Note: the PDK is modified. The flow below ran on ASAP7 with modified .lib files, in which the cells' delays, pin capacitances and power were randomly rescaled. The results are therefore not those of the original ASAP7. The other PDK files (.lef, .gds, wire RC) are unchanged.

===== src/rtl/gpib_source_handshake_pkg.sv =====
// ============================================================================
// gpib_source_handshake_pkg : shared state encoding for the GPIB source handshake
// Revision: 1.0
// ============================================================================
`default_nettype none

package gpib_source_handshake_pkg;

  typedef enum logic [2:0] {
    ST_IDLE     = 3'd0,
    ST_SETTLE   = 3'd1,
    ST_WAIT_RFD = 3'd2,
    ST_DAV      = 3'd3,
    ST_RELEASE  = 3'd4
  } state_t;

  // States in which the engine is waiting on listener lines.
  function automatic logic is_listener_wait(input state_t s);
    return (s == ST_WAIT_RFD) || (s == ST_DAV) || (s == ST_RELEASE);
  endfunction

endpackage

`default_nettype wire


===== src/rtl/gpib_source_handshake_cycle_timer.sv =====
// ============================================================================
// gpib_cycle_timer : loadable down-counter with zero flag (settle and timeout)
// Revision: 1.0
// ============================================================================
`default_nettype none

module gpib_cycle_timer #(
  parameter int CNT_WIDTH = 17
) (
  input  logic                 clk,
  input  logic                 rst,
  input  logic                 load,
  input  logic [CNT_WIDTH-1:0] load_val,
  input  logic                 dec,
  output logic                 zero
);

  logic [CNT_WIDTH-1:0] count_q;
  logic [CNT_WIDTH-1:0] count_d;

  // Load wins over decrement; the count saturates at zero.
  always_comb begin
    count_d = count_q;
    if (load) begin
      count_d = load_val;
    end else if (dec && (count_q != '0)) begin
      count_d = count_q - 1'b1;
    end
  end

  always_ff @(posedge clk or posedge rst) begin
    if (rst) begin
      count_q <= '0;
    end else begin
      count_q <= count_d;
    end
  end

  assign zero = (count_q == '0);

endmodule

`default_nettype wire


===== src/rtl/gpib_source_handshake.sv =====
// ============================================================================
// gpib_source_handshake : GPIB talker-side DAV/NRFD/NDAC handshake engine.
// Optional listener-wait timeout enabled by macro GPIB_SRC_TIMEOUT_EN.
// Revision: 1.0
// ============================================================================
`default_nettype none

module gpib_source_handshake
  import gpib_source_handshake_pkg::*;
#(
  parameter int DATA_WIDTH     = 8,
  parameter int T1_CYCLES      = 20,
  parameter int TIMEOUT_CYCLES = 100000,
  parameter int CNT_WIDTH      = 17
) (
  input  logic                  clk,
  input  logic                  rst,
  input  logic                  tx_enable,
  input  logic                  atn,
  input  logic                  ifc,
  input  logic                  nrfd,
  input  logic                  ndac,
  input  logic [DATA_WIDTH-1:0] s_data,
  input  logic                  s_last,
  input  logic                  s_valid,
  output logic                  s_ready,
  output logic [DATA_WIDTH-1:0] gpib_data_out,
  output logic                  gpib_data_oe,
  output logic                  dav_out,
  output logic                  eoi_out,
  output logic                  busy,
  output logic                  err_no_listener,
  output logic                  err_timeout
);

  localparam logic [CNT_WIDTH-1:0] C_SETTLE_LOAD  = CNT_WIDTH'(T1_CYCLES - 1);
  localparam logic [CNT_WIDTH-1:0] C_TIMEOUT_LOAD = CNT_WIDTH'(TIMEOUT_CYCLES - 1);

  state_t                state_q, state_d;
  logic [DATA_WIDTH-1:0] data_q, data_d;
  logic                  last_q, last_d;
  logic                  err_nl_q, err_nl_d;
  logic                  err_to_q, err_to_d;

  logic                  abort;
  logic                  timed_out;
  logic                  timer_load;
  logic [CNT_WIDTH-1:0]  timer_val;
  logic                  timer_zero;

  assign abort = ifc | atn | ~tx_enable;

`ifdef GPIB_SRC_TIMEOUT_EN
  assign timed_out = is_listener_wait(state_q) & timer_zero;
`else
  assign timed_out = 1'b0;
`endif

  assign s_ready = (state_q == ST_IDLE) & tx_enable & ~atn & ~ifc & ~rst;

  always_comb begin
    state_d  = state_q;
    data_d   = data_q;
    last_d   = last_q;
    err_nl_d = 1'b0;
    err_to_d = 1'b0;
    unique case (state_q)
      ST_IDLE: begin
        if (s_valid && s_ready) begin
          data_d  = s_data;
          last_d  = s_last;
          state_d = ST_SETTLE;
        end
      end
      ST_SETTLE: begin
        if (abort)           state_d = ST_IDLE;
        else if (timer_zero) state_d = ST_WAIT_RFD;
      end
      // Abort is checked first so it always suppresses the error pulses.
      ST_WAIT_RFD: begin
        if (abort) begin
          state_d = ST_IDLE;
        end else if (!nrfd && ndac) begin
          state_d = ST_DAV;
        end else if (!nrfd && !ndac) begin
          err_nl_d = 1'b1;
          state_d  = ST_IDLE;
        end else if (timed_out) begin
          err_to_d = 1'b1;
          state_d  = ST_IDLE;
        end
      end
      ST_DAV: begin
        if (abort) begin
          state_d = ST_IDLE;
        end else if (!ndac) begin
          state_d = ST_RELEASE;
        end else if (timed_out) begin
          err_to_d = 1'b1;
          state_d  = ST_IDLE;
        end
      end
      ST_RELEASE: begin
        if (abort) begin
          state_d = ST_IDLE;
        end else if (ndac) begin
          state_d = ST_IDLE;
        end else if (timed_out) begin
          err_to_d = 1'b1;
          state_d  = ST_IDLE;
        end
      end
      default: state_d = ST_IDLE;
    endcase
  end

  // Timer restarts on every state change; settle gets T1, waits get the timeout.
  assign timer_load = (state_d != state_q);
  assign timer_val  = (state_d == ST_SETTLE) ? C_SETTLE_LOAD : C_TIMEOUT_LOAD;

  gpib_cycle_timer #(
    .CNT_WIDTH (CNT_WIDTH)
  ) u_timer (
    .clk      (clk),
    .rst      (rst),
    .load     (timer_load),
    .load_val (timer_val),
    .dec      (busy),
    .zero     (timer_zero)
  );

  always_ff @(posedge clk or posedge rst) begin
    if (rst) begin
      state_q  <= ST_IDLE;
      data_q   <= '0;
      last_q   <= 1'b0;
      err_nl_q <= 1'b0;
      err_to_q <= 1'b0;
    end else begin
      state_q  <= state_d;
      data_q   <= data_d;
      last_q   <= last_d;
      err_nl_q <= err_nl_d;
      err_to_q <= err_to_d;
    end
  end

  assign busy            = (state_q != ST_IDLE);
  assign gpib_data_oe    = busy;
  assign gpib_data_out   = busy ? data_q : '0;
  assign dav_out         = (state_q == ST_DAV);
  assign eoi_out         = busy & last_q;
  assign err_no_listener = err_nl_q;
  assign err_timeout     = err_to_q;

endmodule

`default_nettype wire


===== config.mk =====
export PLATFORM = asap7
export DESIGN_NAME = gpib_source_handshake
export DESIGN_NICKNAME = d
export VERILOG_FILES = /design/src/rtl/gpib_source_handshake_pkg.sv /design/src/rtl/gpib_source_handshake_cycle_timer.sv /design/src/rtl/gpib_source_handshake.sv
export SDC_FILE = /design/constraint.sdc
export NUM_CORES = 1
export LEC_CHECK = 0
export ABC_AREA = 1
export BC_NLDM_LIB_FILES = /design/modified/asap7sc7p5t_AO_RVT_FF_nldm_211120.lib /design/modified/asap7sc7p5t_INVBUF_RVT_FF_nldm_220122.lib /design/modified/asap7sc7p5t_OA_RVT_FF_nldm_211120.lib /design/modified/asap7sc7p5t_SIMPLE_RVT_FF_nldm_211120.lib /design/modified/asap7sc7p5t_SEQ_RVT_FF_nldm_220123.lib
export CAP_MARGIN = 20
export CORE_ASPECT_RATIO = 0.9
export CORE_UTILIZATION = 30
export CORNER = BC
export CTS_BUF_LIST = BUFx4_ASAP7_75t_R
export CTS_CLUSTER_DIAMETER = 15
export DETAILED_ROUTE_END_ITERATION = 10
export DONT_BUFFER_PORTS = 1
export REMOVE_ABC_BUFFERS = 1
export SLEW_MARGIN = 20
export SYNTH_ARGS = -nofsm -noshare
export SYNTH_HDL_FRONTEND = slang
export SYNTH_SLANG_ARGS = --single-unit

===== constraint.sdc =====
# times in ps, capacitances in fF
create_clock -name clk -period 380 [get_ports clk]
set_input_delay 76 -clock clk [delete_from_list [all_inputs] [get_ports clk]]
set_output_delay 76 -clock clk [all_outputs]
set_load 1 [all_outputs]

===== asap7_excerpts/config.mk =====
# From asap7/config.mk (excerpt)
# A value set with ?= is a default, which the design's own settings replace.
export DONT_USE_CELLS          = *x1p*_ASAP7* *xp*_ASAP7*
export DONT_USE_CELLS          += SDF* ICG*
export IO_PLACER_H             ?= M4
export IO_PLACER_V             ?= M5
export PLACE_DENSITY ?= 0.60
export MIN_ROUTING_LAYER       ?= M2
export MIN_CLK_ROUTING_LAYER   ?= M4
export MAX_ROUTING_LAYER       ?= M7

===== asap7_excerpts/tech.lef =====
# From asap7/lef/asap7_tech_1x_201209.lef (excerpt)
LAYER M1
  TYPE ROUTING ;
  DIRECTION VERTICAL ;
  PITCH 0.036 ;
  WIDTH 0.018 ;
END M1
LAYER M2
  TYPE ROUTING ;
  DIRECTION HORIZONTAL ;
  WIDTH 0.018 ;
  PITCH 0.045 0.036 ;
END M2
LAYER M3
  TYPE ROUTING ;
  DIRECTION VERTICAL ;
  PITCH 0.036 ;
  WIDTH 0.018 ;
END M3
LAYER M4
  TYPE ROUTING ;
  DIRECTION HORIZONTAL ;
  PITCH 0.048 ;
  WIDTH 0.024 ;
END M4
LAYER M5
  TYPE ROUTING ;
  DIRECTION VERTICAL ;
  PITCH 0.048 ;
  WIDTH 0.024 ;
END M5
LAYER M6
  TYPE ROUTING ;
  DIRECTION HORIZONTAL ;
  PITCH 0.064 ;
  WIDTH 0.032 ;
END M6
LAYER M7
  TYPE ROUTING ;
  DIRECTION VERTICAL ;
  PITCH 0.064 ;
  WIDTH 0.032 ;
  TYPE ROUTING ;
  DIRECTION VERTICAL ;
END M7
# From asap7/lef/asap7sc7p5t_28_R_1x_220121a.lef (excerpt)
SITE asap7sc7p5t
  CLASS CORE ;
  SIZE 0.054 BY 0.270 ;
END asap7sc7p5t

===== asap7_excerpts/setRC.tcl =====
# From asap7/setRC.tcl (excerpt)
# Resistance in kohm and capacitance in fF, per um of wire. Final timing uses extracted values instead.
set_layer_rc -layer M2 -resistance 4.62311E-02 -capacitance 1.84542E-01
set_layer_rc -layer M3 -resistance 3.63251E-02 -capacitance 1.53955E-01
set_layer_rc -layer M4 -resistance 2.03083E-02 -capacitance 1.89434E-01
set_layer_rc -layer M5 -resistance 1.93005E-02 -capacitance 1.71593E-01
set_layer_rc -layer M6 -resistance 1.18619E-02 -capacitance 1.76146E-01
set_layer_rc -layer M7 -resistance 1.25311E-02 -capacitance 1.47030E-01
set_wire_rc -signal -resistance 3.23151E-02 -capacitance 1.73323E-01
set_wire_rc -clock -resistance 5.13971E-02 -capacitance 1.44549E-01

===== asap7_excerpts/modified/cells.lib =====
/* modified .lib: these are not the original PDK's values */
/* An excerpt, not the whole library; the values are the modified ones that the flow read. It holds,
   for a selection of cell families, the type with the most total area after synthesis of the first
   run. It also covers part of the worst setup path after layout of the first run. Delay tables are
   given for some arcs of that path, cut to the rows and columns near its slews and loads. Further
   tables are examples, with their first few index points only. Units and nominal conditions, the
   same in each file, are given once. Everything else is left out. */
/* /design/modified/asap7sc7p5t_AO_RVT_FF_nldm_211120.lib (modified) */
library (asap7sc7p5t_AO_RVT_FF_nldm_211120) {
  delay_model : table_lookup;
  capacitive_load_unit (1,ff);
  leakage_power_unit : "1pW";
  time_unit : "1ps";
  voltage_unit : "1V";
  nom_voltage : 0.77;
  lu_table_template (delay_template_7x7_x1) {
    variable_1 : input_net_transition;
    variable_2 : total_output_net_capacitance;
  }
  power_lut_template (power_template_7x7_x1) {
    variable_1 : input_transition_time;
    variable_2 : total_output_net_capacitance;
  }
  cell (AOI21x1_ASAP7_75t_R) {
    area : 0.11664;
    leakage_power () {
      value : 87.256;
    }
    pin (Y) {
      direction : output;
      function : "(!A1 * !B) + (!A2 * !B)";
      timing () {
        related_pin : "A1";
        timing_sense : negative_unate;
        timing_type : combinational;
        cell_rise (delay_template_7x7_x1) {
          index_1 ("5, 10, 20");
          index_2 ("0.36, 0.72, 1.44");
          values ( \
            "3.93897, 4.62288, 5.92598", \
            "4.55951, 5.31981, 6.64547", \
            "5.40851, 6.28396, 7.84694" \
          );
        }
      }
      internal_power () {
        related_pin : "B";
        when : "(!A1 * !A2)";
        rise_power (power_template_7x7_x1) {
          index_1 ("5, 10, 20");
          index_2 ("0.36, 0.72");
          values ( \
            "0.240352, 0.243891", \
            "0.236307, 0.23827", \
            "0.239448, 0.240151" \
          );
        }
      }
    }
    pin (A1) {
      direction : input;
      capacitance : 1.07862;
    }
    pin (A2) {
      direction : input;
      capacitance : 0.9481;
    }
    pin (B) {
      direction : input;
      capacitance : 1.08021;
    }
  }
}
/* /design/modified/asap7sc7p5t_INVBUF_RVT_FF_nldm_220122.lib (modified) */
library (asap7sc7p5t_INVBUF_RVT_FF_nldm_211120) {
  lu_table_template (delay_template_7x7_x1) {
    variable_1 : input_net_transition;
    variable_2 : total_output_net_capacitance;
  }
  cell (BUFx2_ASAP7_75t_R) {
    area : 0.0729;
    leakage_power () {
      value : 50.4476;
    }
    pin (Y) {
      direction : output;
      function : "A";
      timing () {
        related_pin : "A";
        timing_sense : positive_unate;
        timing_type : combinational;
        cell_rise (delay_template_7x7_x1) {
          index_1 ("5, 10");
          index_2 ("1.44, 2.88, 5.76");
          values ( \
            "9.62475, 11.3593, 14.4352", \
            "10.7812, 12.5114, 15.5891" \
          );
        }
      }
    }
    pin (A) {
      direction : input;
      capacitance : 0.496256;
    }
  }
  cell (INVx1_ASAP7_75t_R) {
    area : 0.04374;
    leakage_power () {
      value : 25.7668;
    }
    pin (Y) {
      direction : output;
      function : "!A";
      timing () {
        related_pin : "A";
        timing_sense : negative_unate;
        timing_type : combinational;
        cell_rise (delay_template_7x7_x1) {
          index_1 ("5, 10, 20");
          index_2 ("0.72, 1.44, 2.88");
          values ( \
            "2.47107, 3.41066, 5.25053", \
            "3.17427, 4.21076, 6.04234", \
            "4.16944, 5.54621, 7.71566" \
          );
        }
      }
    }
    pin (A) {
      direction : input;
      capacitance : 0.635856;
    }
  }
}
/* /design/modified/asap7sc7p5t_OA_RVT_FF_nldm_211120.lib (modified) */
library (asap7sc7p5t_OA_RVT_FF_nldm_211120) {
  lu_table_template (delay_template_7x7_x1) {
    variable_1 : input_net_transition;
    variable_2 : total_output_net_capacitance;
  }
  cell (OA21x2_ASAP7_75t_R) {
    area : 0.10206;
    leakage_power () {
      value : 130.232;
    }
    pin (Y) {
      direction : output;
      function : "(A1 * B) + (A2 * B)";
      timing () {
        related_pin : "A1";
        timing_sense : positive_unate;
        timing_type : combinational;
        cell_rise (delay_template_7x7_x1) {
          index_1 ("5, 10, 20");
          index_2 ("1.44, 2.88, 5.76");
          values ( \
            "10.5727, 12.2833, 15.2135", \
            "11.5606, 13.2716, 16.1995", \
            "13.4547, 15.1481, 18.07" \
          );
        }
      }
    }
    pin (A1) {
      direction : input;
      capacitance : 0.711111;
    }
    pin (A2) {
      direction : input;
      capacitance : 0.745763;
    }
    pin (B) {
      direction : input;
      capacitance : 0.731769;
    }
  }
}
/* /design/modified/asap7sc7p5t_SIMPLE_RVT_FF_nldm_211120.lib (modified) */
library (asap7sc7p5t_SIMPLE_RVT_FF_nldm_250407) {
  lu_table_template (delay_template_7x7) {
    variable_1 : input_net_transition;
    variable_2 : total_output_net_capacitance;
  }
  power_lut_template (power_template_7x7) {
    variable_1 : input_transition_time;
    variable_2 : total_output_net_capacitance;
  }
  cell (AND2x2_ASAP7_75t_R) {
    area : 0.08748;
    cell_leakage_power : 53.9198;
    leakage_power () {
      value : 53.9198;
    }
    pin (Y) {
      direction : output;
      function : "(A * B)";
    }
    pin (A) {
      direction : input;
      capacitance : 0.63339;
    }
    pin (B) {
      direction : input;
      capacitance : 0.646252;
    }
  }
  cell (AND4x1_ASAP7_75t_R) {
    area : 0.10206;
    pin (Y) {
      direction : output;
      function : "(A * B * C * D)";
      timing () {
        related_pin : "D";
        timing_sense : positive_unate;
        timing_type : combinational;
        cell_rise (delay_template_7x7) {
          index_1 ("40, 80");
          index_2 ("11.52, 23.04");
          values ( \
            "46.3758, 71.2385", \
            "48.4263, 73.409" \
          );
        }
      }
    }
    pin (A) {
      direction : input;
      capacitance : 0.736501;
    }
    pin (B) {
      direction : input;
      capacitance : 0.687522;
    }
    pin (C) {
      direction : input;
      capacitance : 0.685564;
    }
    pin (D) {
      direction : input;
      capacitance : 0.705663;
    }
  }
  cell (NAND2x1_ASAP7_75t_R) {
    area : 0.08748;
    cell_leakage_power : 90.5483;
    leakage_power () {
      value : 90.5483;
    }
    pin (Y) {
      direction : output;
      function : "(!A) + (!B)";
      timing () {
        related_pin : "B";
        timing_sense : negative_unate;
        timing_type : combinational;
        cell_rise (delay_template_7x7) {
          index_1 ("20, 40");
          index_2 ("5.76, 11.52");
          values ( \
            "17.0125, 27.4037", \
            "21.6828, 32.132" \
          );
        }
      }
    }
    pin (A) {
      direction : input;
      capacitance : 1.03582;
    }
    pin (B) {
      direction : input;
      capacitance : 1.03733;
    }
  }
  cell (NOR2x1_ASAP7_75t_R) {
    area : 0.08748;
    cell_leakage_power : 41.7443;
    leakage_power () {
      value : 41.7443;
    }
    pin (Y) {
      direction : output;
      function : "(!A * !B)";
      timing () {
        related_pin : "B";
        timing_sense : negative_unate;
        timing_type : combinational;
        cell_rise (delay_template_7x7) {
          index_1 ("10, 20, 40");
          index_2 ("11.52, 23.04, 46.08");
          values ( \
            "19.8608, 36.3476, 69.2838", \
            "21.6466, 38.1517, 71.1071", \
            "25.2649, 41.7398, 74.7208" \
          );
        }
      }
      internal_power () {
        related_pin : "B";
        rise_power (power_template_7x7) {
          index_1 ("5, 10");
          index_2 ("0.72, 1.44, 2.88");
          values ( \
            "0.361322, 0.369672, 0.376388", \
            "0.352038, 0.358963, 0.368088" \
          );
        }
      }
    }
    pin (A) {
      direction : input;
      capacitance : 1.07855;
    }
    pin (B) {
      direction : input;
      capacitance : 1.09315;
    }
  }
  cell (NOR2x2_ASAP7_75t_R) {
    area : 0.1458;
    pin (Y) {
      direction : output;
      function : "(!A * !B)";
      timing () {
        related_pin : "B";
        timing_sense : negative_unate;
        timing_type : combinational;
        cell_rise (delay_template_7x7) {
          index_1 ("10, 20, 40, 80");
          index_2 ("5.76, 11.52");
          values ( \
            "7.5063, 11.7072", \
            "9.2624, 13.4848", \
            "11.8384, 16.9751", \
            "15.2424, 22.0043" \
          );
        }
      }
    }
    pin (A) {
      direction : input;
      capacitance : 2.08723;
    }
    pin (B) {
      direction : input;
      capacitance : 2.20431;
    }
  }
  cell (OR4x1_ASAP7_75t_R) {
    area : 0.10206;
    cell_leakage_power : 66.2414;
    leakage_power () {
      value : 66.2414;
    }
    pin (Y) {
      direction : output;
      function : "(A) + (B) + (C) + (D)";
      timing () {
        related_pin : "A";
        timing_sense : positive_unate;
        timing_type : combinational;
        cell_rise (delay_template_7x7) {
          index_1 ("5, 10, 20");
          index_2 ("0.72, 1.44, 2.88");
          values ( \
            "9.06219, 10.9333, 14.4424", \
            "10.357, 12.2304, 15.7497", \
            "12.1419, 14.0526, 17.6019" \
          );
        }
      }
    }
    pin (A) {
      direction : input;
      capacitance : 0.683207;
    }
    pin (B) {
      direction : input;
      capacitance : 0.638191;
    }
    pin (C) {
      direction : input;
      capacitance : 0.636827;
    }
    pin (D) {
      direction : input;
      capacitance : 0.655661;
    }
  }
  cell (TIEHIx1_ASAP7_75t_R) {
    area : 0.04374;
    cell_leakage_power : 1.07241;
    leakage_power () {
      value : 1.07241;
    }
    pin (H) {
      direction : output;
      function : "1";
    }
  }
  cell (XOR2x2_ASAP7_75t_R) {
    area : 0.16038;
    cell_leakage_power : 119.867;
    leakage_power () {
      value : 119.867;
    }
    pin (Y) {
      direction : output;
      function : "(A * !B) + (!A * B)";
      timing () {
        related_pin : "A";
        timing_sense : non_unate;
        timing_type : combinational;
        cell_rise (delay_template_7x7) {
          index_1 ("5, 10");
          index_2 ("1.44, 2.88, 5.76");
          values ( \
            "19.2461, 21.4001, 25.0668", \
            "20.4687, 22.6261, 26.2921" \
          );
        }
      }
    }
    pin (A) {
      direction : input;
      capacitance : 0.886285;
    }
    pin (B) {
      direction : input;
      capacitance : 0.962749;
    }
  }
}
/* /design/modified/asap7sc7p5t_SEQ_RVT_FF_nldm_220123.lib (modified) */
library (asap7sc7p5t_SEQ_RVT_FF_nldm_220123) {
  lu_table_template (delay_template_7x7) {
    variable_1 : input_net_transition;
    variable_2 : total_output_net_capacitance;
  }
  power_lut_template (passive_power_template_7x1) {
    variable_1 : input_transition_time;
  }
  cell (DFFASRHQNx1_ASAP7_75t_R) {
    area : 0.37908;
    leakage_power () {
      value : 173.511;
    }
    pin (QN) {
      direction : output;
      function : "IQN";
      timing () {
        related_pin : "CLK";
        timing_sense : non_unate;
        timing_type : rising_edge;
        cell_rise (delay_template_7x7) {
          index_1 ("5, 10, 20, 40");
          index_2 ("5.76, 11.52");
          values ( \
            "40.8679, 52.8859", \
            "41.9819, 54.0269", \
            "43.9607, 56.0011", \
            "46.8278, 58.8634" \
          );
        }
      }
    }
    pin (CLK) {
      direction : input;
      capacitance : 0.427679;
      internal_power () {
        when : "(!D * !RESETN * !SETN * !QN)";
        rise_power (passive_power_template_7x1) {
          index_1 ("5, 10");
          values ( \
            "0.250875, 0.247245" \
          );
        }
      }
    }
    pin (D) {
      direction : input;
      capacitance : 0.529915;
    }
    pin (RESETN) {
      direction : input;
      capacitance : 0.682473;
    }
    pin (SETN) {
      direction : input;
      capacitance : 0.989791;
    }
    ff (IQN,IQNN) {
      clear : "!SETN";
      clocked_on : "CLK";
      next_state : "!D";
      preset : "!RESETN";
    }
  }
}

(results with the modified .lib)
* Yosys cells after proc, flatten, opt, wreduce, memory -nomap -nowiden *
Index checks and enable logic that the tools add are counted.

cells by class
  add/subtract/negate cells = 1
  eq/ne operators = 6
  multiplexer cells = 19
  bitwise operators = 11
  reductions and logical operators = 12

operator list
  operator                                             count
  2-to-1 mux 17 bit                                    3
  2-to-1 mux 3 bit                                     10
  logical NOT 17 bit                                   1
  nonzero test 17 bit                                  1
  subtractor 17 x 1 -> 17 bit, second input constant   1
  case mux 3 bit (5 select lines)                      1
  2-to-1 mux 8 bit                                     1
  equality test 3 x 1 -> 1 bit, second input constant  2
  equality test 3 x 2 -> 1 bit, second input constant  2
  AND 1 bit                                            5
  logical AND 1 bit                                    4
  2-to-1 mux 1 bit                                     4
  inverter 1 bit                                       4
  equality test 3 bit, second input constant           1
  logical NOT 3 bit                                    1
  != test 3 bit                                        1
  nonzero test 3 bit                                   1
  logical NOT 1 bit                                    2
  OR 1 bit                                             2
  AND reduction 2 bit                                  1
  nonzero test 2 bit                                   1

storage, ports and cells
  flip-flop bits (word level) = 30
  bits of input ports = 17
  output and inout bits = 15
  word-level logic and storage cells = 54

* Depth between registers and ports, before layout *
Gate-level depths: netlist of the first run.

  depth in word-level cells = 11
  gate-level depth with buffers = 18

* Cells and area by module *
From an unflattened synthesis of the first run, not the netlist that was laid out.

unflattened totals
  cells, all modules = 295
  area total of the unflattened synthesis = 37.602 um^2

by module, submodules not included
  module                 times used  cells each  area an instance (um^2)
  gpib_cycle_timer       1           197         23.095
  gpib_source_handshake  1           98          14.507

* Least setup slack after synthesis of the first run *
No wires, ideal clock.

  path kind = input -> register
  from = in rst
  to = reg u_timer.count_q[10]
  data arrival time = 197.4 ps
  data required time = 369.3 ps
  slack = 171.9 ps
  stages = 10
  path buffers = 2
  path through = INVx1 > AND4x1 > BUFx3 > NOR3x1 > NOR2x2 > NOR2x2 > BUFx12f > NOR2x2 > NOR2x1 > AOI21x1

on the way
  cells in the longest elaborated chain, start to end = 8
  elaborated cells between the ends (all ways) = 10

ends and longest elaborated chain
  item                               line                                     text
  start: declaration                 gpib_source_handshake.sv:17              input logic rst,
  inverter 1 bit *                   gpib_source_handshake.sv:59              assign s_ready = (state_q == ST_IDLE) & tx_enable & ~atn & ~ifc & ~rst;
  AND 1 bit *                        gpib_source_handshake.sv:59
  logical AND 1 bit *                gpib_source_handshake.sv:69              if (s_valid && s_ready) begin
  2-to-1 mux 3 bit *                 gpib_source_handshake.sv:69
  case mux 3 bit (5 select lines) *  gpib_source_handshake.sv:67              unique case (state_q)
  equality test 3 x 1 -> 1 bit       gpib_source_handshake.sv:119             assign timer_val = (state_d == ST_SETTLE) ? C_SETTLE_LOAD : C_TIMEOUT_LOAD;
  2-to-1 mux 17 bit                  gpib_source_handshake.sv:119
  2-to-1 mux 17 bit                  gpib_source_handshake_cycle_timer.sv:24  if (load) begin
  end signal: assignment             gpib_source_handshake_cycle_timer.sv:35  count_q <= count_d;
  end: declaration                   gpib_source_handshake_cycle_timer.sv:18  logic [CNT_WIDTH-1:0] count_q;

Every way passes the cells marked *; elsewhere a longest branch is shown, timed or not.
A chain may end at the register's enable or synchronous reset.

* Worst setup path after layout of the first run *
  from = reg state_q[0]
  to = reg u_timer.count_q[16]

on the way
  cells in the longest elaborated chain, start to end = 11
  elaborated cells between the ends (all ways) = 28

ends and longest elaborated chain
  item                             line                                                      text
  start: declaration               gpib_source_handshake.sv:39                               state_t state_q, state_d;
  start signal: assignment         gpib_source_handshake.sv:140                              state_q <= state_d;
  logical NOT 3 bit                gpib_source_handshake.sv:59, gpib_source_handshake.sv:67
  AND 1 bit (4 in series)          gpib_source_handshake.sv:59
  logical AND 1 bit                gpib_source_handshake.sv:69
  2-to-1 mux 3 bit                 gpib_source_handshake.sv:69
  case mux 3 bit (5 select lines)  gpib_source_handshake.sv:67
  equality test 3 x 1 -> 1 bit     gpib_source_handshake.sv:119
  2-to-1 mux 17 bit                gpib_source_handshake.sv:119
  2-to-1 mux 17 bit                gpib_source_handshake_cycle_timer.sv:24

Several ways; a longest one is shown, not always the timed one.

* The excerpt's cells in the synthesized netlist of the first run *
cells by type
  cell type                      count  area (um^2)
  DFFASRHQNx1                    30     11.372
  NOR2x1                         43     3.762
  AOI21x1                        16     1.866
  NAND2x1                        19     1.662
  INVx1                          29     1.268
  XOR2x2                         7      1.123
  NOR2x2                         7      1.021
  OA21x2                         10     1.021
  AND2x2                         9      0.787
  BUFx2                          4      0.292
  AND4x1                         1      0.102
  OR4x1                          1      0.102
  TIEHIx1                        1      0.044
  types not in the excerpt (15)  52     6.619
  all cells                      229    31.041

* Slew, load and delay along the final worst setup path of the first run *
Extracted parasitics: loads include the wires, and delays are computed at the effective capacitance, not at the whole load.

start of the path
  path kind = register -> register
  clock arrival at the launching flip-flop = 28.2 ps

arcs
  cell type    arc      edge in and out  wire delay to the input (ps)  input transition (ps)  fanout  load capacitance (fF)  cell delay (ps)
  DFFASRHQNx1  CLK->QN  rise->rise       0.0                           10.2                   5       7.76                   45.9
  NAND2x1      A->Y     rise->fall       0.8                           41.7                   2       2.28                   9.4
  NOR2x1       B->Y     fall->rise       0.1                           13.4                   14      16.10                  23.8
  AND4x1       D->Y     rise->rise       4.4                           60.0                   19      18.19                  59.9
  NOR3x1       C->Y     rise->fall       0.7                           97.9                   1       2.26                   18.5
  NOR2x2       B->Y     fall->rise       0.2                           20.1                   5       7.81                   10.5
  NOR2x2       A->Y     rise->fall       0.7                           16.4                   11      16.56                  14.6
  NAND2x1      B->Y     fall->rise       1.5                           29.7                   6       7.53                   22.3
  NOR2x1       B->Y     rise->fall       0.3                           36.4                   1       1.09                   6.9
  NOR2x1       A->Y     fall->rise       0.0                           7.8                    1       0.57                   4.0

at the end point
  data arrival time = 252.8 ps
  data required time = 398.8 ps
  slack = 146.0 ps

(results with the modified .lib)
==> qor.csv, run 1 <==
stage,metric,value,unit
placement,gp_congestion,0.5191,
global_route,grt_max_degree,34,
flow_run,maxCapViolCount,0,
floorplanning,rows,35,
cts,cts_setup_buffers,0,
setup_path,cp.required,399,ps
floorplanning,start_util,30.72,%
floorplanning,dieArea,148.2,sq um
setup_path,end_kind,flop,
sta,skew,1.447,ps
yosys,synth_area_leaders,"DFFASRHQNx1 (37%), NOR2x1 (12%), NOR3x1 (8.3%), AOI21x1 (6.0%), NAND2x1 (5.4%)",
yosys,synth_area_leader_cell,DFFASRHQNx1,
floorplanning,dieHeight,11.65,um
sta,slew_headroom,69.21,%
setup_path,cpMostUsedCell,NOR2x1,
setup_path,r2r_slack,146,ps
power,power,265.7,uW
yosys,yosys-top-cells-count,"NOR2x1 (43), DFFASRHQNx1 (30), INVx1 (29)",
status,outcome,finished clean,
setup_path,cp.arrival,253,ps
setup_path,r2r_end,u_timer.count_q[16]$_DFFE_PP0P_,
global_route,grt_use_total,4.398,%
sta,fin_crit_sh,61.58,%
floorplanning,core,101.0,sq um
detailed_routing,wl_per_cell,1.578,um
yosys,avgSynthCellArea,0.1356,sq um
cts,post_cts_resized,0,
sta,rsz0062_at_grt,false,
detailed_routing,drtAntennaViolNets,0,
yosys,ys_types,28,
floorplanning,io_pins,32,
floorplanning,die_w,12.72,um
cts,cts.clk_slew.worst_paths,10,ps
yosys,async_flop_share,100.0,%
cells_and_area,utilization,33.67,%
cts,cts.sinks,30,
min_path,hp-class,reg2reg,
detailed_routing,wirelength,516,um
cells_and_area,antenna_cells,0,
cts,clk_latency,29,ps
yosys,synth_top_cell_area_share,36.64,%
sta,finalSetupViolCount,0,
cts,htreeDepth,2,
yosys,synth_area,31.04,sq um
min_path,min_to,u_timer.count_q[15]$_DFFE_PP0P_,
detailed_routing,drc,0,
power,clkPwrFrac,23.3,%
power,power_frac_seq,44.2,%
setup_path,worstPathMaxFanout,19,
detailed_routing,route.vias.total,1844,
detailed_routing,drt-initial-drc-count,23,
cts,clock-root-buffer,BUFx4,
power,swShare,41.62,%
cts,numCtsBuffers,5,
sta,period_minus_slack,234.0,ps
min_path,min_from,u_timer.count_q[15]$_DFFE_PP0P_,
global_route,grt_overflow,0,
cells_and_area,syn2layout_area_growth,9.581,%
power,p_leak,0.01538,uW
cells_and_area,n_fill_cell,514,
setup_path,max_stage_delay,60,ps
detailed_routing,vias_per_cell,5.639,
yosys,synth.most_common_cell,NOR2x1,
placement,io_buffers,0,
setup_path,r2r_cells,9,
cells_and_area,drive_gt1_share,18.68,%
power,pwr-share-comb,32.5,%
cts,cts_hold_buffers,0,
global_route,grt_pass1_wl,840,um
power,p_int,155.1,uW
cells_and_area,nets,274,
power,power_density,7810,nW/um^2
sta,hold_viol_final,0,
sta,slew_violations,0,
yosys,synth_ff_type,DFFASRHQNx1,
yosys,synthCells,229,
sta,fin_setup_tns,0,ps
cts,cts_tree,done,
yosys,ys_seq_elements,30,
placement,dp_hpwl,400.9,um
power,ir_drop,1700,uV
cts,clk_path_buf_depth,2,
sta,tightestPinTransition,98.54,ps
yosys,yosysWarnings,1,
sta,fmax,4273,MHz
setup_path,critPathSlowestCell,AND4x1,
power,p_switching,110.6,uW
setup_path,worstSetupPathType,reg2reg,
global_route,grt_pass1_vias,1743,
setup_path,r2r_start,state_q[0]$_DFF_PP0_,
setup_path,start_kind,flop,
detailed_routing,dr.pass1.iters,3,
setup_path,path_cells,"NAND2x1, NOR2x1, AND4x1, NOR3x1, NOR2x2, NOR2x2, NAND2x1, NOR2x1, NOR2x1",
min_path,hold_depth,3,
yosys,ys_seq_area_share,36.64,%
## per-layer routing
layer / up-vias / track usage (%) / wire length, um
M1: 739 / - / -
M4: 25 / 1.842 / 36
M2: 1014 / 10.65 / 230
M3: 66 / 7.927 / 229
M7: - / 0 / 0
M5: 0 / 1.198 / 20
M6: 0 / 0 / 0
## metrics by stage
stage / std cells / hold slack, ps / setup slack [ps] / cell area [sq um]
finish: 327 / 33.33 / 146.0 / 34.02
global route: 327 / 35.23 / 136.2 / 34.02
CTS: 327 / 33.48 / 146.2 / 34.02
detailed placement: 320 / 33.01 / 121.4 / 33.39
global placement: 320 / 33.25 / 122.3 / 33.39
floorplan: 249 / 32.02 / 131.9 / 31.26
## state kept, by name, summed over array words and instances (netlist names)
register and cells:
err_no_listener 1, state_q 3, data_q 8, u_timer.count_q 17, last_q 1
## layout by cell type (no fill, tap or decap), drive strengths merged
cell       synthesis  layout
AND3               7       7
NOR2              50      50
XOR2               7       7
AOI21             16      16
AND2               9       9
OA21              10      10
BUF                9       6
DFFASRHQN         30      30
OR4                1       1
TIELO              1       1
TIEHI              1      30
NAND2             23      23
INV               31      33
NAND3              2       2
OAI21              3       3
AOI211             1       1
AO21              11      11
AND4               1       1
NOR3              16      16
## critical path: cells and delay by family (launching register included)
kind             cells  cell delay, ps
DFF                  1              46
and+or+nand+nor      9             170
## cell families (layout without fill, tap and decap cells)
logic type                after synthesis  count (layout)  share of synthesized area, %
other                                   2              31                        0.2818
DFF                                    30              30                         36.64
buffers and inverters                  40              39                         8.220
AOI/OAI and AO/OA                      41              41                         14.09
and+or+nand+nor                       109             109                         37.15
xor gates and xnor gates                7               7                         3.617
## worst max-delay path by stage
stage | start | to
2_1_floorplan | rst | u_timer.count_q[16]$_DFFE_PP0P_
5_1_grt | state_q[0]$_DFF_PP0_ | u_timer.count_q[16]$_DFFE_PP0P_
6_report | state_q[0]$_DFF_PP0_ | u_timer.count_q[16]$_DFFE_PP0P_
4_1_cts | state_q[0]$_DFF_PP0_ | u_timer.count_q[16]$_DFFE_PP0P_
3_5_place_dp | rst | u_timer.count_q[16]$_DFFE_PP0P_
3_3_place_gp | rst | u_timer.count_q[16]$_DFFE_PP0P_
## power groups by stage
stage	Combinational, uW	Sequential (uW)	Clock, uW
3_5_place_dp	87.1	119	0
6_report	86.4	117	61.8
4_1_cts	87.2	118	63.4
2_1_floorplan	80.5	117	0
5_1_grt	91.8	119	67.4
3_3_place_gp	86.3	119	0
## final cells by class
class	instances	area (sq um)	share of cell area (%)
multi-input cells	157	17.03	50.06
flip-flops and latches	30	11.37	33.43
well taps	70	2.041	6.001
inverters	31	1.502	4.415
tie cells	31	1.356	3.986
clock buffers	5	0.5103	1.500
clock inverters	2	0.1166	0.3429
repair buffers	1	0.08748	0.2572
No activity file was read; power rests on OpenSTA's default activity.
==> run 2: changes to the inputs <==
Clock period 380 ps to 210 ps, I/O delays scaled along.
(results with the modified .lib)
==> qor.csv, run 2 (same netlist as run 1, synthesis figures left out) <==
stage,metric,value,unit,change
setup_path,r2r_start,state_q[0]$_DFF_PP0_,,
floorplanning,dieHeight,11.65,um,unchanged
placement,gp_congestion,0.5417,,+4.4%
placement,io_buffers,0,,unchanged
detailed_routing,wirelength,525,um,+1.7%
min_path,hp-class,in2reg,,
status,outcome,finished clean,,
placement,dp_slack,26.67,ps,-94.72 ps
power,ir_drop,2960,uV,+74%
cts,clock-root-buffer,BUFx4,,
cells_and_area,layout_common_cells,"NOR2x1 (43), INVx1 (30), DFFASRHQNx1 (30), TIEHIx1 (30), NAND2x1 (19)",,
detailed_routing,dr_wl_m3,238,um,+3.9%
cts,htreeDepth,2,,unchanged
power,p_leak,0.01562,uW,+1.5%
cells_and_area,top_register,u_timer.count_q,,
cts,cts_setup_buffers,0,,unchanged
cells_and_area,syn2layout_area_growth,10.66,%,
cts,cts.sinks,30,,unchanged
cells_and_area,largestRegisters,"u_timer.count_q x17, data_q x8, state_q x3",,
global_route,grt_use_total,4.428,%,+0.030 points
cells_and_area,nets,277,,+1.1%
cells_and_area,drive_gt1_share,19.54,%,+0.86 points
cts,clk_path_buf_depth,2,,unchanged
floorplanning,start_util,30.72,%,unchanged
cells_and_area,n_fill_cell,476,,-7.4%
floorplanning,die_w,12.72,um,unchanged
setup_path,end_kind,flop,,
setup_path,cp.arrival,206,ps,-47 ps
placement,placed_area,33.65,sq um,+0.79%
detailed_routing,drc,0,,unchanged
global_route,grt_pass1_wl,858,um,+2.1%
global_route,grt_overflow,0,,unchanged
min_path,hold_depth,1,,-2
placement,dp_hpwl,408,um,+1.8%
sta,rsz0062_at_grt,false,,
detailed_routing,wl_per_cell,1.586,um,+0.51%
setup_path,max_stage_delay,46,ps,-13 ps
setup_path,path_cells,"INVx4, NAND2x2, NOR2x2, NAND2x2, INVx1, NOR2x1, INVx1, AOI21x1, NOR3x1, OAI21x1, NOR2x2, NAND2x1, NOR2x1, NOR2x1",,
detailed_routing,drtAntennaViolNets,0,,unchanged
sta,skew,2.034,ps,+0.5874 ps
min_path,min_from,s_data[7],,
cts,post_cts_resized,0,,unchanged
cts,cts_tree,done,,
floorplanning,core,101.0,sq um,unchanged
detailed_routing,route.vias.total,1883,,+2.1%
power,power_density,14300,nW/um^2,+83%
setup_path,cpMostUsedCell,NOR2x1,,
setup_path,worstPathMaxFanout,11,,-8
cells_and_area,largest_register_ff_count,17,,unchanged
sta,period_minus_slack,187.4,ps,-46.62 ps
detailed_routing,top_layer_used,M5,,
setup_path,critPathSlowestCell,DFFASRHQNx1,,
sta,hold_viol_final,0,,unchanged
flow_run,maxCapViolCount,0,,unchanged
sta,fin_ws,22.62,ps,-123.4 ps
global_route,grt_max_degree,32,,-5.9%
cells_and_area,antenna_cells,0,,unchanged
sta,slew_headroom,84.99,%,+16 points
cells_and_area,final_common_cell,NOR2x1,,
setup_path,r2r_cells,14,,+5
setup_path,start_kind,flop,,
detailed_routing,wl_m4,43,um,+19%
floorplanning,io_pins,32,,unchanged
setup_path,worstSetupPathType,reg2reg,,
sta,fin_crit_sh,89.23,%,+28 points
setup_path,r2r_end,u_timer.count_q[16]$_DFFE_PP0P_,,
sta,tightestPinTransition,48.05,ps,-50.49 ps
min_path,min_to,data_q[7]$_DFFE_PP0P_,,
setup_path,cp.depth,14,,+5
sta,fmax,5337,MHz,+25%
floorplanning,rows,35,,unchanged
detailed_routing,m2_length,229,um,-0.43%
cts,cts.clk_slew.worst_paths,12,ps,+2 ps
sta,finalSetupViolCount,0,,unchanged
floorplanning,dieArea,148.2,sq um,unchanged
detailed_routing,dr.pass1.iters,3,,unchanged
global_route,grt_pass1_vias,1828,,+4.9%
cts,clk_latency,29,ps,about the same
cts,cts_hold_buffers,0,,unchanged
setup_path,path_buf_inv,3,,+3
detailed_routing,vias_per_cell,5.689,,+0.88%
detailed_routing,drt-initial-drc-count,36,,+57%
sta,hold_slack,11.35,ps,-21.98 ps
cells_and_area,design_area,34.35,sq um,+0.99%
cts,numCtsBuffers,5,,unchanged
setup_path,r2r_slack,23,ps,-123 ps
setup_path,critPathTopFamily,simple AND/OR/NAND/NOR gates,,
sta,slew_violations,0,,unchanged
setup_path,cp.required,229,ps,-170 ps
==> run 2: metal layers <==
layer	track usage (%)	vias to the layer above
M4	2.003	22
M5	0.7799	0
M3	8.258	77
M6	0	0
M2	10.65	1038
M1	-	746
M7	0	-
==> run 2: per-stage QoR <==
stage / instances / power, uW / setup TNS [ps] / utilization (%)
5_1_grt: 331 / 512.4 / 0 / 34.00
4_1_cts: 331 / 494.5 / 0 / 34.00
3_3_place_gp: 323 / 373.1 / 0 / 33.30
3_5_place_dp: 323 / 374.5 / 0 / 33.30
2_1_floorplan: 249 / 356.4 / -4.140 / -
6_report: 331 / 491.3 / 0 / 34.00
==> run 2: how the worst max path moves through the flow <==
| stage | startpoint | end | slack (ps) |
|---|---|---|---|
| after floorplan | rst | u_timer.count_q[16]$_DFFE_PP0P_ | -4 |
| after global placement | u_timer.count_q[0]$_DFFE_PP0P_ | u_timer.count_q[16]$_DFFE_PP0P_ | 29 |
| after detailed placement | u_timer.count_q[0]$_DFFE_PP0P_ | u_timer.count_q[16]$_DFFE_PP0P_ | 27 |
| after CTS | u_timer.count_q[0]$_DFFE_PP0P_ | u_timer.count_q[16]$_DFFE_PP0P_ | 25 |
| after global routing | state_q[0]$_DFF_PP0_ | u_timer.count_q[16]$_DFFE_PP0P_ | 17 |
| final | state_q[0]$_DFF_PP0_ | u_timer.count_q[16]$_DFFE_PP0P_ | 23 |
==> run 2: cell type report <==
| type | count | area, sq um | share of cell area, % |
|---|---|---|---|
| timing repair buffer | 4 | 0.3499 | 1.019 |
| tap | 70 | 2.041 | 5.942 |
| sequential | 30 | 11.37 | 33.11 |
| clock inverter | 3 | 0.1895 | 0.5518 |
| clock buffer | 5 | 0.5103 | 1.486 |
| inverter | 31 | 1.502 | 4.372 |
| tie | 31 | 1.356 | 3.947 |
| multi-input combinational | 157 | 17.03 | 49.58 |
==> run 2: power by group <==
| part | switching, uW | internal, uW | total [uW] |
|---|---|---|---|
| clock | 73.0 | 46.7 | 120 |
| sequential | 40.7 | 171 | 212 |
| combinational | 94.7 | 65.1 | 160 |
==> run 3: changes to the inputs <==
Settings changed: ABC_AREA 1 to not set, CORE_MARGIN set to 2.5.
(results with the modified .lib)
==> qor.csv, run 3 <==
stage,metric,value,unit,change
yosys,yosys.area_share.simple,29.26,%,-7.9 points
power,p_leak,0.01280,uW,-18%
placement,gp_congestion,0.5217,,-3.7%
cells_and_area,antenna_cells,0,,unchanged
cells_and_area,largestRegisters,"u_timer.count_q x17, data_q x8, state_q x3",,
min_path,hp-class,in2reg,,
global_route,grt_max_degree,31,,-3.1%
floorplanning,io_pins,32,,unchanged
placement,dp_hpwl,383.1,um,-6.1%
cells_and_area,layout_common_cells,"DFFASRHQNx1 (30), TIEHIx1 (30), OA21x2 (19), NOR2x1 (19)",,
global_route,grt_use_total,2.961,%,-1.5 points
cts,cts_setup_buffers,0,,unchanged
cts,numCtsBuffers,5,,unchanged
setup_path,start_kind,flop,,
yosys,synth_area_leader_cell,DFFASRHQNx1,,
setup_path,cp.arrival,198,ps,-8 ps
cts,cts_tree,done,,
placement,placed_area,28.77,sq um,-15%
sta,period_minus_slack,178.4,ps,-9.016 ps
global_route,grt_pass1_vias,1547,,-15%
setup_path,cp.required,230,ps,about the same
detailed_routing,drt-initial-drc-count,31,,-14%
yosys,async_flop_share,100.0,%,unchanged
power,power,390.6,uW,-20%
floorplanning,dieHeight,13.89,um,+19%
yosys,ys_types,29,,+3.6%
cells_and_area,syn2layout_area_growth,11.83,%,
sta,finalSetupViolCount,0,,unchanged
power,ir_drop,3058,uV,+3.3%
detailed_routing,dr.pass1.iters,3,,unchanged
yosys,synth_ff_type,DFFASRHQNx1,,
sta,skew,1.416,ps,-0.6183 ps
sta,slew_headroom,72.31,%,-13 points
floorplanning,rows,32,,-8.6%
global_route,grt_pass1_wl,795,um,-7.3%
sta,rsz0062_at_grt,false,,
cells_and_area,design_area,29.48,sq um,-14%
cells_and_area,top_register,u_timer.count_q,,
yosys,synth.most_common_cell,DFFASRHQNx1,,
cts,cts.sinks,30,,unchanged
cts,clock-root-buffer,BUFx4,,
detailed_routing,route.vias.total,1691,,-10%
setup_path,worstSetupPathType,reg2reg,,
yosys,avgSynthCellArea,0.1473,sq um,+8.6%
setup_path,worstPathMaxFanout,11,,unchanged
sta,fmax,5606,MHz,+5.1%
yosys,ys_seq_area_share,43.14,%,+6.5 points
detailed_routing,wirelength,509,um,-3.0%
yosys,synthCells,179,,-22%
detailed_routing,vias_per_cell,6.172,,+8.5%
detailed_routing,drc,0,,unchanged
yosys,yosysWarnings,1,,unchanged
cells_and_area,drive_gt1_share,28.57,%,+9.0 points
cells_and_area,utilization,34.72,%,+0.72 points
cells_and_area,largest_register_ff_count,17,,unchanged
floorplanning,die_w,14.88,um,+17%
flow_run,maxCapViolCount,0,,unchanged
yosys,synth_comb_area_leader,simple AND/OR/NAND/NOR gates,,
sta,fin_crit_sh,84.94,%,-4.3 points
yosys,yosys-top-cells-count,"DFFASRHQNx1 (30), NOR2x1 (19), OA21x2 (19)",,
yosys,ys_seq_elements,30,,unchanged
cts,clk_path_buf_depth,2,,unchanged
sta,tightestPinTransition,88.61,ps,+40.56 ps
floorplanning,core,84.91,sq um,-16%
yosys,synth-compound-area-share,12.00,%,-2.1 points
sta,fin_setup_tns,0,ps,unchanged
sta,slew_violations,0,,unchanged
status,outcome,finished clean,,
yosys,synth_top_cell_area_share,43.14,%,+6.5 points
yosys,synthXorXnorAreaFrac,9.126,%,+5.5 points
floorplanning,dieArea,206.7,sq um,+39%
detailed_routing,drtAntennaViolNets,0,,unchanged
yosys,synth_area,26.36,sq um,-15%
cts,clk_latency,29,ps,about the same
cells_and_area,nets,226,,-18%
yosys,synth_adder_area_share,0,%,unchanged
cts,htreeDepth,2,,unchanged
sta,hold_viol_final,0,,unchanged
detailed_routing,wl_per_cell,1.858,um,+17%
placement,io_buffers,0,,unchanged
setup_path,end_kind,flop,,
cts,cts.clk_slew.worst_paths,11,ps,about the same
cts,cts_hold_buffers,0,,unchanged
yosys,synth_area_leaders,"DFFASRHQNx1 (43%), OA21x2 (7.4%), NOR2x1 (6.3%), XNOR2x2 (5.5%), AND4x1 (4.6%)",,
power,power_density,13250,nW/um^2,-7.4%
cts,post_cts_resized,0,,unchanged
floorplanning,start_util,31.04,%,+0.32 points
global_route,grt_overflow,0,,unchanged
-- run 3: cell types whose count changed after synthesis, moves of 9 or more --
| cell | previous run | this run |
|---|---|---|
| INVx1 | 29 | 11 |
| AOI21x1 | 16 | 3 |
| XNOR2x2 | 0 | 9 |
| NOR3x1 | 16 | 0 |
| AND4x1 | 1 | 12 |
| OA21x2 | 10 | 19 |
| NOR2x1 | 43 | 19 |
-- run 3: layout make-up --
| type | count | area (sq um) |
|---|---|---|
| inverters | 12 | 0.5395 |
| well taps | 64 | 1.866 |
| tie cells | 31 | 1.356 |
| repair buffers | 4 | 0.3499 |
| multi-input cells | 125 | 13.28 |
| clock inverters | 2 | 0.1021 |
| fillers | 404 | 55.43 |
| flip-flops and latches | 30 | 11.37 |
| clock buffers | 6 | 0.6124 |
-- run 3: final timing paths --
check	endpoint	cells after the start	from	slack, ps
max	u_timer.count_q[10]$_DFFE_PP0P_	7	u_timer.count_q[11]$_DFFE_PP0P_	32
min	data_q[7]$_DFFE_PP0P_	1	s_data[7]	13
max in group asynchronous	u_timer.count_q[6]$_DFFE_PP0P_	2	rst	174
min reg2reg	data_q[4]$_DFFE_PP0P_	2	data_q[4]$_DFFE_PP0P_	34
min in group asynchronous	u_timer.count_q[10]$_DFFE_PP0P_	2	rst	24
max reg2reg	u_timer.count_q[10]$_DFFE_PP0P_	7	u_timer.count_q[11]$_DFFE_PP0P_	32
-- run 3: logic make-up (layout without fill, tap and decap cells) --
kind of cell	after synthesis	count (layout)
other	2	31
and+or+nand+nor	80	80
AOI/OAI and AO/OA	30	30
xor gates and xnor gates	15	15
DFF	30	30
buffers and inverters	22	24
-- run 3: per-layer routing --
metal | GRT usage [%] | routed length [um] | vias to the layer above | share of wire, %
M7 | 0 | 0 | - | 0
M3 | 5.127 | 224 | 80 | 44
M5 | 1.160 | 24 | 0 | 4.7
M4 | 2.187 | 67 | 24 | 13
M1 | - | - | 634 | -
M2 | 6.160 | 192 | 953 | 38
M6 | 0 | 0 | 0 | 0
-- run 3: report_power, final --
group,switching (uW),internal [uW]
Sequential,33.6,159
Clock,67.1,53.0
Combinational,35.5,42.4
Total,136,254
-- run 3: critical path, stage by stage, from the launching register on --
cell and delay, ps:
DFFASRHQNx1 39, AND4x1 30, AND5x1 28, AO32x1 13, OR3x1 10, AO21x1 15
BUFx3 19, OA21x2 13
-- run 3: metrics by stage --
step	hold WS [ps]	worst slack (ps)	cells
2_1_floorplan	33.18	13.34	198
3_3_place_gp	33.91	34.95	266
3_5_place_dp	33.74	32.00	266
4_1_cts	13.04	32.12	274
5_1_grt	11.80	27.21	274
6_report	13.20	31.63	274
